[src/rtl/led_flow_seq.sv]
// led_flow_seq: step-driven LED pattern sequencer.
//
// Detects rising edges of a step strobe and, while Run is set, divides them by STEP_DIV.
// Each advance moves the LED pattern one step in the selected mode: rotate left,
// rotate right, ping-pong or blink-all. Wrap_pulse flags the completion of a pattern cycle.
//
// Ports:
//   CLK         system clock, rising edge
//   RSTn        asynchronous active-low reset
//   Step_in     step strobe (only rising edges count)
//   Mode[1:0]   0 shift left, 1 shift right, 2 ping-pong, 3 blink-all
//   Run         1 advance on steps, 0 freeze
//   LED_out     registered LED pattern, bit 0 is the leftmost start LED
//   Wrap_pulse  registered one-cycle cycle-complete flag
module led_flow_seq #(
  parameter int unsigned N_LED    = 4,
  parameter int unsigned STEP_DIV = 1
) (
  input  logic             CLK,
  input  logic             RSTn,
  input  logic             Step_in,
  input  logic [1:0]       Mode,
  input  logic             Run,
  output logic [N_LED-1:0] LED_out,
  output logic             Wrap_pulse
);

  localparam int unsigned    CntW   = (STEP_DIV > 1) ? $clog2(STEP_DIV) : 1;
  localparam logic [CntW-1:0] CntMax = CntW'(STEP_DIV - 1);

  localparam logic [N_LED-1:0] LedLsb = {{(N_LED-1){1'b0}}, 1'b1};
  localparam logic [N_LED-1:0] LedMsb = {1'b1, {(N_LED-1){1'b0}}};

  typedef enum logic [2:0] {
    StIdle  = 3'd0,
    StShl   = 3'd1,
    StShr   = 3'd2,
    StPpUp  = 3'd3,
    StPpDn  = 3'd4,
    StBlink = 3'd5
  } state_e;

  state_e           state_q, state_d;
  logic [N_LED-1:0] led_q, led_d;
  logic             wrap_q, wrap_d;
  logic [CntW-1:0]  cnt_q, cnt_d;
  logic             step_q;

  logic             rise;
  logic             acc;
  logic             advance;
  logic             state_valid;
  logic [1:0]       active_mode;
  state_e           load_state;
  logic [N_LED-1:0] load_led;

  // Edge detect and divider.
  always_comb begin
    rise    = Step_in & ~step_q;
    acc     = rise & Run;
    advance = acc && (cnt_q == CntMax);
    cnt_d   = cnt_q;
    if (acc) begin
      cnt_d = advance ? '0 : cnt_q + 1'b1;
    end
  end

  // Mode owning the current state; invalid encodings are flagged for recovery.
  always_comb begin
    state_valid = 1'b1;
    active_mode = 2'd0;
    case (state_q)
      StIdle:         active_mode = 2'd0;
      StShl:          active_mode = 2'd0;
      StShr:          active_mode = 2'd1;
      StPpUp, StPpDn: active_mode = 2'd2;
      StBlink:        active_mode = 2'd3;
      default:        state_valid = 1'b0;
    endcase
  end

  // Start pattern for the requested mode.
  always_comb begin
    load_state = StShl;
    load_led   = LedLsb;
    case (Mode)
      2'd0: begin load_state = StShl;   load_led = LedLsb; end
      2'd1: begin load_state = StShr;   load_led = LedMsb; end
      2'd2: begin load_state = StPpUp;  load_led = LedLsb; end
      default: begin load_state = StBlink; load_led = '1; end
    endcase
  end

  // Pattern FSM next state.
  always_comb begin
    state_d = state_q;
    led_d   = led_q;
    wrap_d  = 1'b0;
    if (!state_valid) begin
      state_d = StIdle;
      led_d   = '0;
    end else if (advance) begin
      if (state_q == StIdle || Mode != active_mode) begin
        // Fresh start or mode switch: load, never flag a wrap.
        state_d = load_state;
        led_d   = load_led;
      end else begin
        case (state_q)
          StShl: begin
            led_d  = {led_q[N_LED-2:0], led_q[N_LED-1]};
            wrap_d = led_q[N_LED-1];
          end
          StShr: begin
            led_d  = {led_q[0], led_q[N_LED-1:1]};
            wrap_d = led_q[0];
          end
          StPpUp: begin
            led_d = led_q << 1;
            // Turn around as soon as the far end is lit so it is lit only once.
            if (led_q[N_LED-2]) state_d = StPpDn;
          end
          StPpDn: begin
            led_d = led_q >> 1;
            if (led_q[1]) begin
              state_d = StPpUp;
              wrap_d  = 1'b1;
            end
          end
          StBlink: begin
            led_d  = (led_q == '0) ? '1 : '0;
            wrap_d = (led_q == '0);
          end
          default: begin
            state_d = StIdle;
            led_d   = '0;
          end
        endcase
      end
    end
  end

  always_ff @(posedge CLK or negedge RSTn) begin
    if (!RSTn) begin
      state_q <= StIdle;
      led_q   <= '0;
      wrap_q  <= 1'b0;
      cnt_q   <= '0;
      step_q  <= 1'b0;
    end else begin
      state_q <= state_d;
      led_q   <= led_d;
      wrap_q  <= wrap_d;
      cnt_q   <= cnt_d;
      step_q  <= Step_in;
    end
  end

  assign LED_out    = led_q;
  assign Wrap_pulse = wrap_q;

endmodule
[config.mk]
export PLATFORM = asap7
export DESIGN_NAME = led_flow_seq
export DESIGN_NICKNAME = d
export VERILOG_FILES = /design/src/rtl/led_flow_seq.sv
export SDC_FILE = /design/constraint.sdc
export NUM_CORES = 1
export LEC_CHECK = 0
export BUFFER_PORTS_ARGS = -buffer_cell BUFx2_ASAP7_75t_R
export CORE_MARGIN = 1
export CORE_UTILIZATION = 42
export CORNER = TC
export CTS_CLUSTER_SIZE = 24
export DETAILED_ROUTE_END_ITERATION = 8
export SYNTH_ARGS = -nofsm -noshare
export SYNTH_HDL_FRONTEND = slang
export SYNTH_SLANG_ARGS = --single-unit
[constraint.sdc]
# times in ps, capacitances in fF
create_clock -name CLK -period 300 [get_ports CLK]
set_clock_uncertainty 20 [all_clocks]
set_input_delay 15 -clock CLK [delete_from_list [all_inputs] [get_ports CLK]]
set_output_delay 15 -clock CLK [all_outputs]
set_load 5 [all_outputs]
==> flow_summary.html, run 1 <==
<table>
<tr><th>Metric</th><th>Value</th></tr>
<tr><th colspan="2">Detailed routing</th></tr>
<tr><td>Wirelength, routed</td><td>between 200 and 300 um</td></tr>
<tr><td>Total number of vias</td><td>between 1,000 and 1,500</td></tr>
<tr><td>Antenna viol nets, final</td><td>0</td></tr>
<tr><td>Final routed wire length divided by cell count</td><td>between 1.5 and 2 um</td></tr>
<tr><td>DRC violations left</td><td>0</td></tr>
<tr><td>Number of optimization iterations in the first detailed-route pass</td><td>4</td></tr>
<tr><td>Detailed router's first-iteration violation count</td><td>61</td></tr>
<tr><td>Length of routed M3 wiring</td><td>about 140 um</td></tr>
<tr><td>Vias per Instance</td><td>6.39</td></tr>
<tr><td>M4 WL post-DR</td><td>about 39 um</td></tr>
<tr><td>M2 Wirelength</td><td>roughly 96 um</td></tr>
<tr><th colspan="2">CTS</th></tr>
<tr><td>Clock latency at the later pin of the worst-skew pair</td><td>40 ps</td></tr>
<tr><td>Number of clock sinks</td><td>10</td></tr>
<tr><td>Clock buffer count from CTS</td><td>3</td></tr>
<tr><td>Maximum level of the CTS H-tree</td><td>1</td></tr>
<tr><td>TritonCTS clock tree</td><td>done</td></tr>
<tr><td>CTS max path bufs</td><td>2</td></tr>
<tr><td>Clock slew at the register clock pins of the worst setup and hold paths</td><td>between 20 and 25 ps</td></tr>
<tr><td>Library cell used as clock root buffer</td><td>BUFx2</td></tr>
<tr><th colspan="2">Finish</th></tr>
<tr><td>Most common cell after layout, fill and taps aside</td><td>BUFx2</td></tr>
<tr><td>N_diodes</td><td>0</td></tr>
<tr><td>Final cell area excluding filler cells</td><td>around 17 um2</td></tr>
<tr><td>Commonest cells after routing, fill and taps aside</td><td>22 x BUFx2, 15 x BUFx3, 10 x DFFASRHQNx1, 10 x TIEHIx1, 10 x INVx1</td></tr>
<tr><td>Final core area utilization</td><td>between 50% and 60%</td></tr>
<tr><td>Area added between synthesis and finish</td><td>32.2%</td></tr>
<tr><td>Total number of nets in the final design</td><td>around 150</td></tr>
<tr><td>Ratio of cells with drive above 1 in the final layout</td><td>between 40% and 50%</td></tr>
<tr><td>Final Non-Filler Cells</td><td>185</td></tr>
<tr><th colspan="2">Power and ir drop</th></tr>
<tr><td>P_int</td><td>approximately 190 uW</td></tr>
<tr><td>Net Sw Frac</td><td>around 44%</td></tr>
<tr><td>Leak Pwr</td><td>0.0129 uW</td></tr>
<tr><td>Max IR drop VDD</td><td>8.06 mV</td></tr>
<tr><td>Relative contribution of combinational cells to total power</td><td>between 70% and 80%</td></tr>
<tr><td>PD cells</td><td>19,500 nW/um2</td></tr>
<tr><td>Switching pwr</td><td>approximately 150 uW</td></tr>
<tr><td>Share of power burned in registers</td><td>19.5%</td></tr>
<tr><td>Clock power frac</td><td>a little over a tenth</td></tr>
<tr><th colspan="2">Setup path</th></tr>
<tr><td>Data required time at the worst endpoint</td><td>318 ps</td></tr>
<tr><td>Category of the critical setup timing path</td><td>register to register</td></tr>
<tr><td>R2r setup slk</td><td>roughly 3.2 ps</td></tr>
<tr><td>Critical path launch point type</td><td>register</td></tr>
<tr><td>Category of the worst setup path capture point</td><td>register</td></tr>
<tr><td>Worst-case reg-to-reg path depth</td><td>6</td></tr>
<tr><td>Worst Path Arrival</td><td>around 310 ps</td></tr>
<tr><td>Worst-path maximum fanout</td><td>6</td></tr>
<tr><td>R2r startpoint</td><td>state_q[1]</td></tr>
<tr><td>Worst r2r dst</td><td>state_q[1]</td></tr>
<tr><th colspan="2">Floorplanning</th></tr>
<tr><td>Die footprint</td><td>between 50 and 60 um2</td></tr>
<tr><td>Initial Utilization</td><td>43.6%</td></tr>
<tr><td>Top-level I/O count</td><td>11</td></tr>
<tr><td>Die Y</td><td>7.56 um</td></tr>
<tr><td>Cell Rows</td><td>20</td></tr>
<tr><td>Die extent in x</td><td>7.56 um</td></tr>
<tr><td>Core area</td><td>roughly 30 um2</td></tr>
<tr><th colspan="2">Placement</th></tr>
<tr><td>RePlAce Congestion</td><td>approximately 0.47</td></tr>
<tr><td>Instance area after placement</td><td>~15 um2</td></tr>
<tr><td>Worst slack at placement</td><td>around 4.3 ps</td></tr>
<tr><td>DP Cell Count</td><td>between 150 and 200</td></tr>
<tr><td>Number of port buffers</td><td>10</td></tr>
<tr><td>HPWL after detailed placement</td><td>between 200 and 250 um</td></tr>
<tr><th colspan="2">Logic synthesis</th></tr>
<tr><td>Number of warnings printed during yosys synthesis</td><td>1</td></tr>
<tr><td>Post-synthesis register bit count</td><td>10</td></tr>
<tr><td>Count of unique library cells instantiated by Yosys</td><td>30</td></tr>
<tr><td>Library cell occupying the most area in the post-synthesis netlist</td><td>DFFASRHQNx1</td></tr>
<tr><td>Average footprint of a synthesized cell</td><td>roughly 0.12 um2</td></tr>
<tr><td>Proportion of netlist area held by the largest area contributor</td><td>29.2%</td></tr>
<tr><td>Post-synth design cell area</td><td>13.0 um2</td></tr>
<tr><td>Mapped Cells</td><td>between 100 and 150</td></tr>
<tr><td>Portion of the post-synthesis area used by sequential elements</td><td>between 20 and 30%</td></tr>
<tr><td>Ranking of synthesized cells by area</td><td>DFFASRHQNx1 29%, AO21x1 6.1%, AO221x1 5.6%</td></tr>
<tr><th colspan="2">STA</th></tr>
<tr><td>Worst slew margin relative to its limit</td><td>around four fifths</td></tr>
<tr><td>Least setup slack across all paths after layout</td><td>between 3 and 4 ps</td></tr>
<tr><td>Fmax</td><td>roughly 3400 MHz</td></tr>
<tr><td>Max-slew violation count</td><td>0</td></tr>
<tr><td>Setup violation total in the final timing report</td><td>0</td></tr>
<tr><td>Setup repair after global routing missed its margin</td><td>yes</td></tr>
<tr><td>Tightest hold margin</td><td>3.57 ps</td></tr>
<tr><td>Fin crit period</td><td>between 200 and 300 ps</td></tr>
<tr><td>Number of hold violations in the final report</td><td>0</td></tr>
<tr><td>Transition time of the tightest slew-check pin</td><td>around 63 ps</td></tr>
<tr><td>Share of the clock period used by the worst path after layout</td><td>a little over nine tenths</td></tr>
<tr><th colspan="2">Job</th></tr>
<tr><td>Max-Cap Viols</td><td>0</td></tr>
<tr><th colspan="2">Min path</th></tr>
<tr><td>Classification of the worst-slack hold path</td><td>input pin to register</td></tr>
<tr><td>Min-Delay Path Depth</td><td>4</td></tr>
<tr><td>Hold EP</td><td>cnt_q</td></tr>
<tr><td>Min-Delay Startpoint</td><td>Run</td></tr>
<tr><th colspan="2">Global routing</th></tr>
<tr><td>Global-route wire length before repair</td><td>around 470 um</td></tr>
<tr><td>Maximum number of pins on one net before global-route repair</td><td>17</td></tr>
<tr><td>Remaining Overflow, GRT</td><td>0</td></tr>
<tr><td>GR Util All Layers</td><td>under 10%</td></tr>
<tr><td>Vias in the first global route</td><td>1,059</td></tr>
<tr><th colspan="2">Run status</th></tr>
<tr><td>Run status</td><td>finished, final reports clean</td></tr>
</table>
## worst max-delay path: stages (launching register included)
cell and delay (ps):
DFFASRHQNx1 82, BUFx3 31, AND2x4 18, OA211x2 36
OR4x2 58, AO21x1 27, OA21x2 23
## cells in the mapped netlist
library cell / number
AND2x2: 3
OA21x2: 3
INVx1: 10
BUFx4f: 1
OA211x2: 5
AND3x1: 8
BUFx3: 1
INVx2: 2
BUFx6f: 3
NAND2x1: 5
BUFx2: 3
OAI22x1: 2
AO221x1: 5
OR4x1: 4
XNOR2x2: 3
OR4x2: 1
INVx4: 1
AOI21x1: 2
TIEHIx1: 1
OR3x1: 5
AND3x2: 1
AND4x1: 3
NOR2x1: 4
AO21x1: 9
OAI21x1: 3
AND2x4: 1
AOI22x1: 1
AO32x1: 2
AND5x1: 2
DFFASRHQNx1: 10
## metal layers
layer,part of all wire [%],global-route usage (%)
M6,0,0
M7,0,0
M4,14,1.80
M5,2.4,2.13
M2,33,14.2
M3,50,12.5
## stage by stage
stage,TNS [ps],total power (uW)
6_report,0,335
4_1_cts,0,314
3_3_place_gp,0,277
5_1_grt,-14.2,348
3_5_place_dp,0,277
2_1_floorplan,0,243
## power groups by stage
stage	Combinational, uW	Sequential [uW]	Clock (uW)
after floorplan	177	65.6	0
after global placement	210	66.3	0
after detailed placement	211	66.4	0
after CTS	213	65.4	36.1
after global routing	244	66.2	37.2
final	235	65.2	35.4
## flip-flops by register name, summed over array words and instances, names as in the netlist
signal,cells
state_q,3
Wrap_pulse,1
step_q,1
cnt_q,1
LED_out,4
## repair_timing
item / in CTS / in global routing
hold buffers: 9 / 0
endpoints found under the setup margin: 0 / 6
resized for setup: 0 / 1
endpoints found under the hold margin: 13 / 0
setup buffers: 0 / 7
## cell type report
| cell class | instances | area [um2] |
|---|---|---|
| Multi-Input combinational cell | 72 | 7.74 |
| Fill cell | 173 | 12.6 |
| Timing Repair Buffer | 36 | 2.99 |
| Tap cell | 40 | 1.17 |
| Sequential cell | 10 | 3.79 |
| Tie cell | 10 | 0.437 |
| Clock buffer | 4 | 0.394 |
| Inverter | 13 | 0.642 |
## logic make-up after synthesis
kind of cell    count (synthesis)  synth area share (%)
xor+xnor                        3                  3.71
flops                          10                  29.2
compound gates                 32                  28.2
simple gates                   37                  27.0
buf+inv                        21                  11.6
other cells                     1                 0.337
## worst max path at each step
stage / startpoint / to / slack, ps / depth (start not counted)
after CTS: state_q[1] / LED_out[2] / 2 / 6
after floorplan: state_q[1] / state_q[1] / 9 / 6
after global placement: state_q[1] / LED_out[1] / 5 / 6
final: state_q[1] / state_q[1] / 3 / 6
after detailed placement: state_q[1] / LED_out[2] / 4 / 6
after global routing: state_q[1] / state_q[0] / -4 / 6
No activity file was read; power rests on OpenSTA's default activity.
==> run 2, diff against run 1 <==
Settings changed: CORE_MARGIN 1 to 3, PLACE_DENSITY from default to 0.64, SLEW_MARGIN from default to 20.
==> run 2 against run 1 <==
Non-clock buffer count shrank 9. Sequential power rose by 1%. Fmax grew 1.3%. Core utilization shrank 0.11 points. Die area grew 130%. Critical path depth up 1. Routed wire length is 3.5% higher. Sequential cell count unchanged. Clock-buffer cell count unchanged. Total power shrank 6.8%. Critical path type unchanged. Clock power increased by 2%.
==> flow_summary.html, run 2 (synthesis results as in run 1) <==
<table>
<tr><th>Metric</th><th>Value</th></tr>
<tr><th colspan="2">Run status</th></tr>
<tr><td>Run status</td><td>finished, final reports clean</td></tr>
<tr><th colspan="2">CTS</th></tr>
<tr><td>Library cell used as clock root buffer</td><td>BUFx2</td></tr>
<tr><td>Number of clock sinks</td><td>10</td></tr>
<tr><td>Clock latency at the later pin of the worst-skew pair</td><td>between 40 and 50 ps</td></tr>
<tr><td>Clock slew at the register clock pins of the worst setup and hold paths</td><td>~22 ps</td></tr>
<tr><td>CTS resizes</td><td>0</td></tr>
<tr><td>Clock buffer count from CTS</td><td>3</td></tr>
<tr><td>CTS max path bufs</td><td>2</td></tr>
<tr><td>TritonCTS clock tree</td><td>done</td></tr>
<tr><td>Number of buffers added for setup after CTS</td><td>0</td></tr>
<tr><td>Maximum level of the CTS H-tree</td><td>1</td></tr>
<tr><th colspan="2">Floorplanning</th></tr>
<tr><td>Die footprint</td><td>roughly 130 um2</td></tr>
<tr><td>Die extent in x</td><td>~12 um</td></tr>
<tr><td>Cell Rows</td><td>19</td></tr>
<tr><td>Core area</td><td>28.3 um2</td></tr>
<tr><td>Die Y</td><td>about 12 um</td></tr>
<tr><td>Initial Utilization</td><td>a little under half</td></tr>
<tr><td>Top-level I/O count</td><td>11</td></tr>
<tr><th colspan="2">Placement</th></tr>
<tr><td>HPWL after detailed placement</td><td>approximately 220 um</td></tr>
<tr><td>Number of port buffers</td><td>10</td></tr>
<tr><td>Worst slack at placement</td><td>just under 6 ps</td></tr>
<tr><td>RePlAce Congestion</td><td>around 0.5</td></tr>
<tr><th colspan="2">STA</th></tr>
<tr><td>Worst slew margin relative to its limit</td><td>79.8%</td></tr>
<tr><td>Transition time of the tightest slew-check pin</td><td>64.5 ps</td></tr>
<tr><td>Setup violation total in the final timing report</td><td>0</td></tr>
<tr><td>Setup TNS after final layout</td><td>0 ps</td></tr>
<tr><td>Share of the clock period used by the worst path after layout</td><td>between 90% and 100%</td></tr>
<tr><td>Tightest hold margin</td><td>slightly below 4 ps</td></tr>
<tr><td>Fmax</td><td>about 3400 MHz</td></tr>
<tr><td>Setup repair after global routing missed its margin</td><td>yes</td></tr>
<tr><td>Max-slew violation count</td><td>0</td></tr>
<tr><td>Fin crit period</td><td>a little under 300 ps</td></tr>
<tr><td>Number of hold violations in the final report</td><td>0</td></tr>
<tr><td>Least setup slack across all paths after layout</td><td>around 6.9 ps</td></tr>
<tr><th colspan="2">Finish</th></tr>
<tr><td>Area added between synthesis and finish</td><td>25.4%</td></tr>
<tr><td>Commonest cells after routing, fill and taps aside</td><td>22 x BUFx2, 10 x DFFASRHQNx1, 10 x TIEHIx1, 10 x INVx1, 9 x AO21x1</td></tr>
<tr><td>N_diodes</td><td>0</td></tr>
<tr><td>Flip-flop count of the largest register after layout</td><td>4</td></tr>
<tr><td>Number of fillers in the final layout</td><td>approximately 170</td></tr>
<tr><td>Total number of nets in the final design</td><td>~140</td></tr>
<tr><td>Most common cell after layout, fill and taps aside</td><td>BUFx2</td></tr>
<tr><td>Ratio of cells with drive above 1 in the final layout</td><td>37.5%</td></tr>
<tr><th colspan="2">Setup path</th></tr>
<tr><td>Data required time at the worst endpoint</td><td>around 300 ps</td></tr>
<tr><td>Worst-path maximum fanout</td><td>12</td></tr>
<tr><td>Category of the critical setup timing path</td><td>register to register</td></tr>
<tr><td>Max stage delay cell, worst path</td><td>DFFASRHQNx1</td></tr>
<tr><td>R2r startpoint</td><td>state_q[1]</td></tr>
<tr><td>CP delay by family, top</td><td>simple AND/OR/NAND/NOR gates</td></tr>
<tr><td>Count of buffering cells on the critical path with inverters included</td><td>1</td></tr>
<tr><td>Crit-path cells</td><td>BUFx6f, XNOR2x2, OR3x1, AO21x1, AND3x2, AND4x1, AO221x1</td></tr>
<tr><td>Category of the worst setup path capture point</td><td>register</td></tr>
<tr><td>Critical path launch point type</td><td>register</td></tr>
<tr><td>Launch point of the critical path</td><td>state_q[1]</td></tr>
<tr><td>Worst Path Arrival</td><td>297 ps</td></tr>
<tr><td>Worst stage delay on the critical path</td><td>just over 60 ps</td></tr>
<tr><th colspan="2">Detailed routing</th></tr>
<tr><td>Wirelength, routed</td><td>approximately 300 um</td></tr>
<tr><td>Total number of vias</td><td>between 1,000 and 1,500</td></tr>
<tr><td>Number of optimization iterations in the first detailed-route pass</td><td>2</td></tr>
<tr><td>Detailed router's first-iteration violation count</td><td>33</td></tr>
<tr><td>DRC violations left</td><td>0</td></tr>
<tr><td>Antenna viol nets, final</td><td>0</td></tr>
<tr><td>Vias per Instance</td><td>~6.5</td></tr>
<tr><td>Final routed wire length divided by cell count</td><td>around 1.7 um</td></tr>
<tr><th colspan="2">Global routing</th></tr>
<tr><td>Global-route wire length before repair</td><td>509 um</td></tr>
<tr><td>Maximum number of pins on one net before global-route repair</td><td>17</td></tr>
<tr><td>Vias in the first global route</td><td>~1,100</td></tr>
<tr><td>GR Util All Layers</td><td>around 2.8%</td></tr>
<tr><td>Remaining Overflow, GRT</td><td>0</td></tr>
<tr><th colspan="2">Power and ir drop</th></tr>
<tr><td>Relative contribution of combinational cells to total power</td><td>67.3%</td></tr>
<tr><td>Leak Pwr</td><td>about 0.012 uW</td></tr>
<tr><td>Share of power burned in registers</td><td>21.1%</td></tr>
<tr><td>Final Power</td><td>312 uW</td></tr>
<tr><td>Switching pwr</td><td>between 100 and 150 uW</td></tr>
<tr><td>Max IR drop VDD</td><td>slightly below 8 mV</td></tr>
<tr><td>Net Sw Frac</td><td>46.0%</td></tr>
<tr><td>P_int</td><td>~170 uW</td></tr>
<tr><td>Clock power frac</td><td>11.6%</td></tr>
<tr><td>PD cells</td><td>around 19,000 nW/um2</td></tr>
<tr><th colspan="2">Min path</th></tr>
<tr><td>Classification of the worst-slack hold path</td><td>input pin to register</td></tr>
<tr><td>Min-Delay Startpoint</td><td>Mode[0]</td></tr>
<tr><th colspan="2">Job</th></tr>
<tr><td>Max-Cap Viols</td><td>0</td></tr>
</table>
==> run 2: cell types whose count changed in the layout (fill, tap and decap cells not counted), sizes merged <==
cell / change
BUF: -9
==> run 2: worst paths after layout <==
kind                            slack (ps)  cells after the start         end
worst max-delay path                     7                      7  LED_out[1]
worst min-delay path                     4                      3  LED_out[2]
worst max register to register           7                      7  LED_out[1]
worst min register to register          38                      1       cnt_q
max in group asynchronous              229                      5  Wrap_pulse
min in group asynchronous               12                      5       cnt_q
==> run 2: power by group through the flow <==
stage / registers [uW] / logic (uW) / clock network [uW]
final: 66.0 / 210 / 36.2
after CTS: 65.7 / 209 / 36.1
after global placement: 66.7 / 206 / 0
after global routing: 67.0 / 220 / 37.6
after detailed placement: 66.9 / 207 / 0
after floorplan: 65.6 / 177 / 0
==> run 2: per-stage QoR <==
step / utilization, % / std cells / cell area [um2]
floorplan: - / 113 / 13.4
global placement: 53.9 / 161 / 15.2
detailed placement: 53.9 / 161 / 15.2
CTS: 57.6 / 174 / 16.3
global route: 57.6 / 174 / 16.3
finish: 57.6 / 174 / 16.3
==> run 2: final cells by class <==
class	instances	area, um2	share of cell area [%]
Clock buffer	4	0.394	2.42
Inverter	13	0.642	3.94
Multi-Input combinational cell	72	7.64	47.0
Sequential cell	10	3.79	23.3
Tap cell	38	1.11	6.81
Tie cell	10	0.437	2.69
Timing Repair Buffer	27	2.26	13.9
==> run 2: per-layer routing <==
| metal | vias up | track usage, % | wire length (um) |
|---|---|---|---|
| M7 | - | 0 | 0 |
| M6 | 0 | 0 | 0 |
| M5 | 0 | 1.13 | 9 |
| M4 | 6 | 0.647 | 31 |
| M3 | 68 | 5.17 | 144 |
| M2 | 627 | 6.39 | 113 |
| M1 | 433 | - | - |
==> run 2: timing repair <==
item                       in CTS  in global routing
setup endpoints to repair       0                  1
hold endpoints to repair       13                  0
hold buffers                    9                  0
==> run 2: tightest hold or removal path, stage by stage <==
cell and delay (ps):
BUFx2 22, AND4x1 21, AO221x1 22
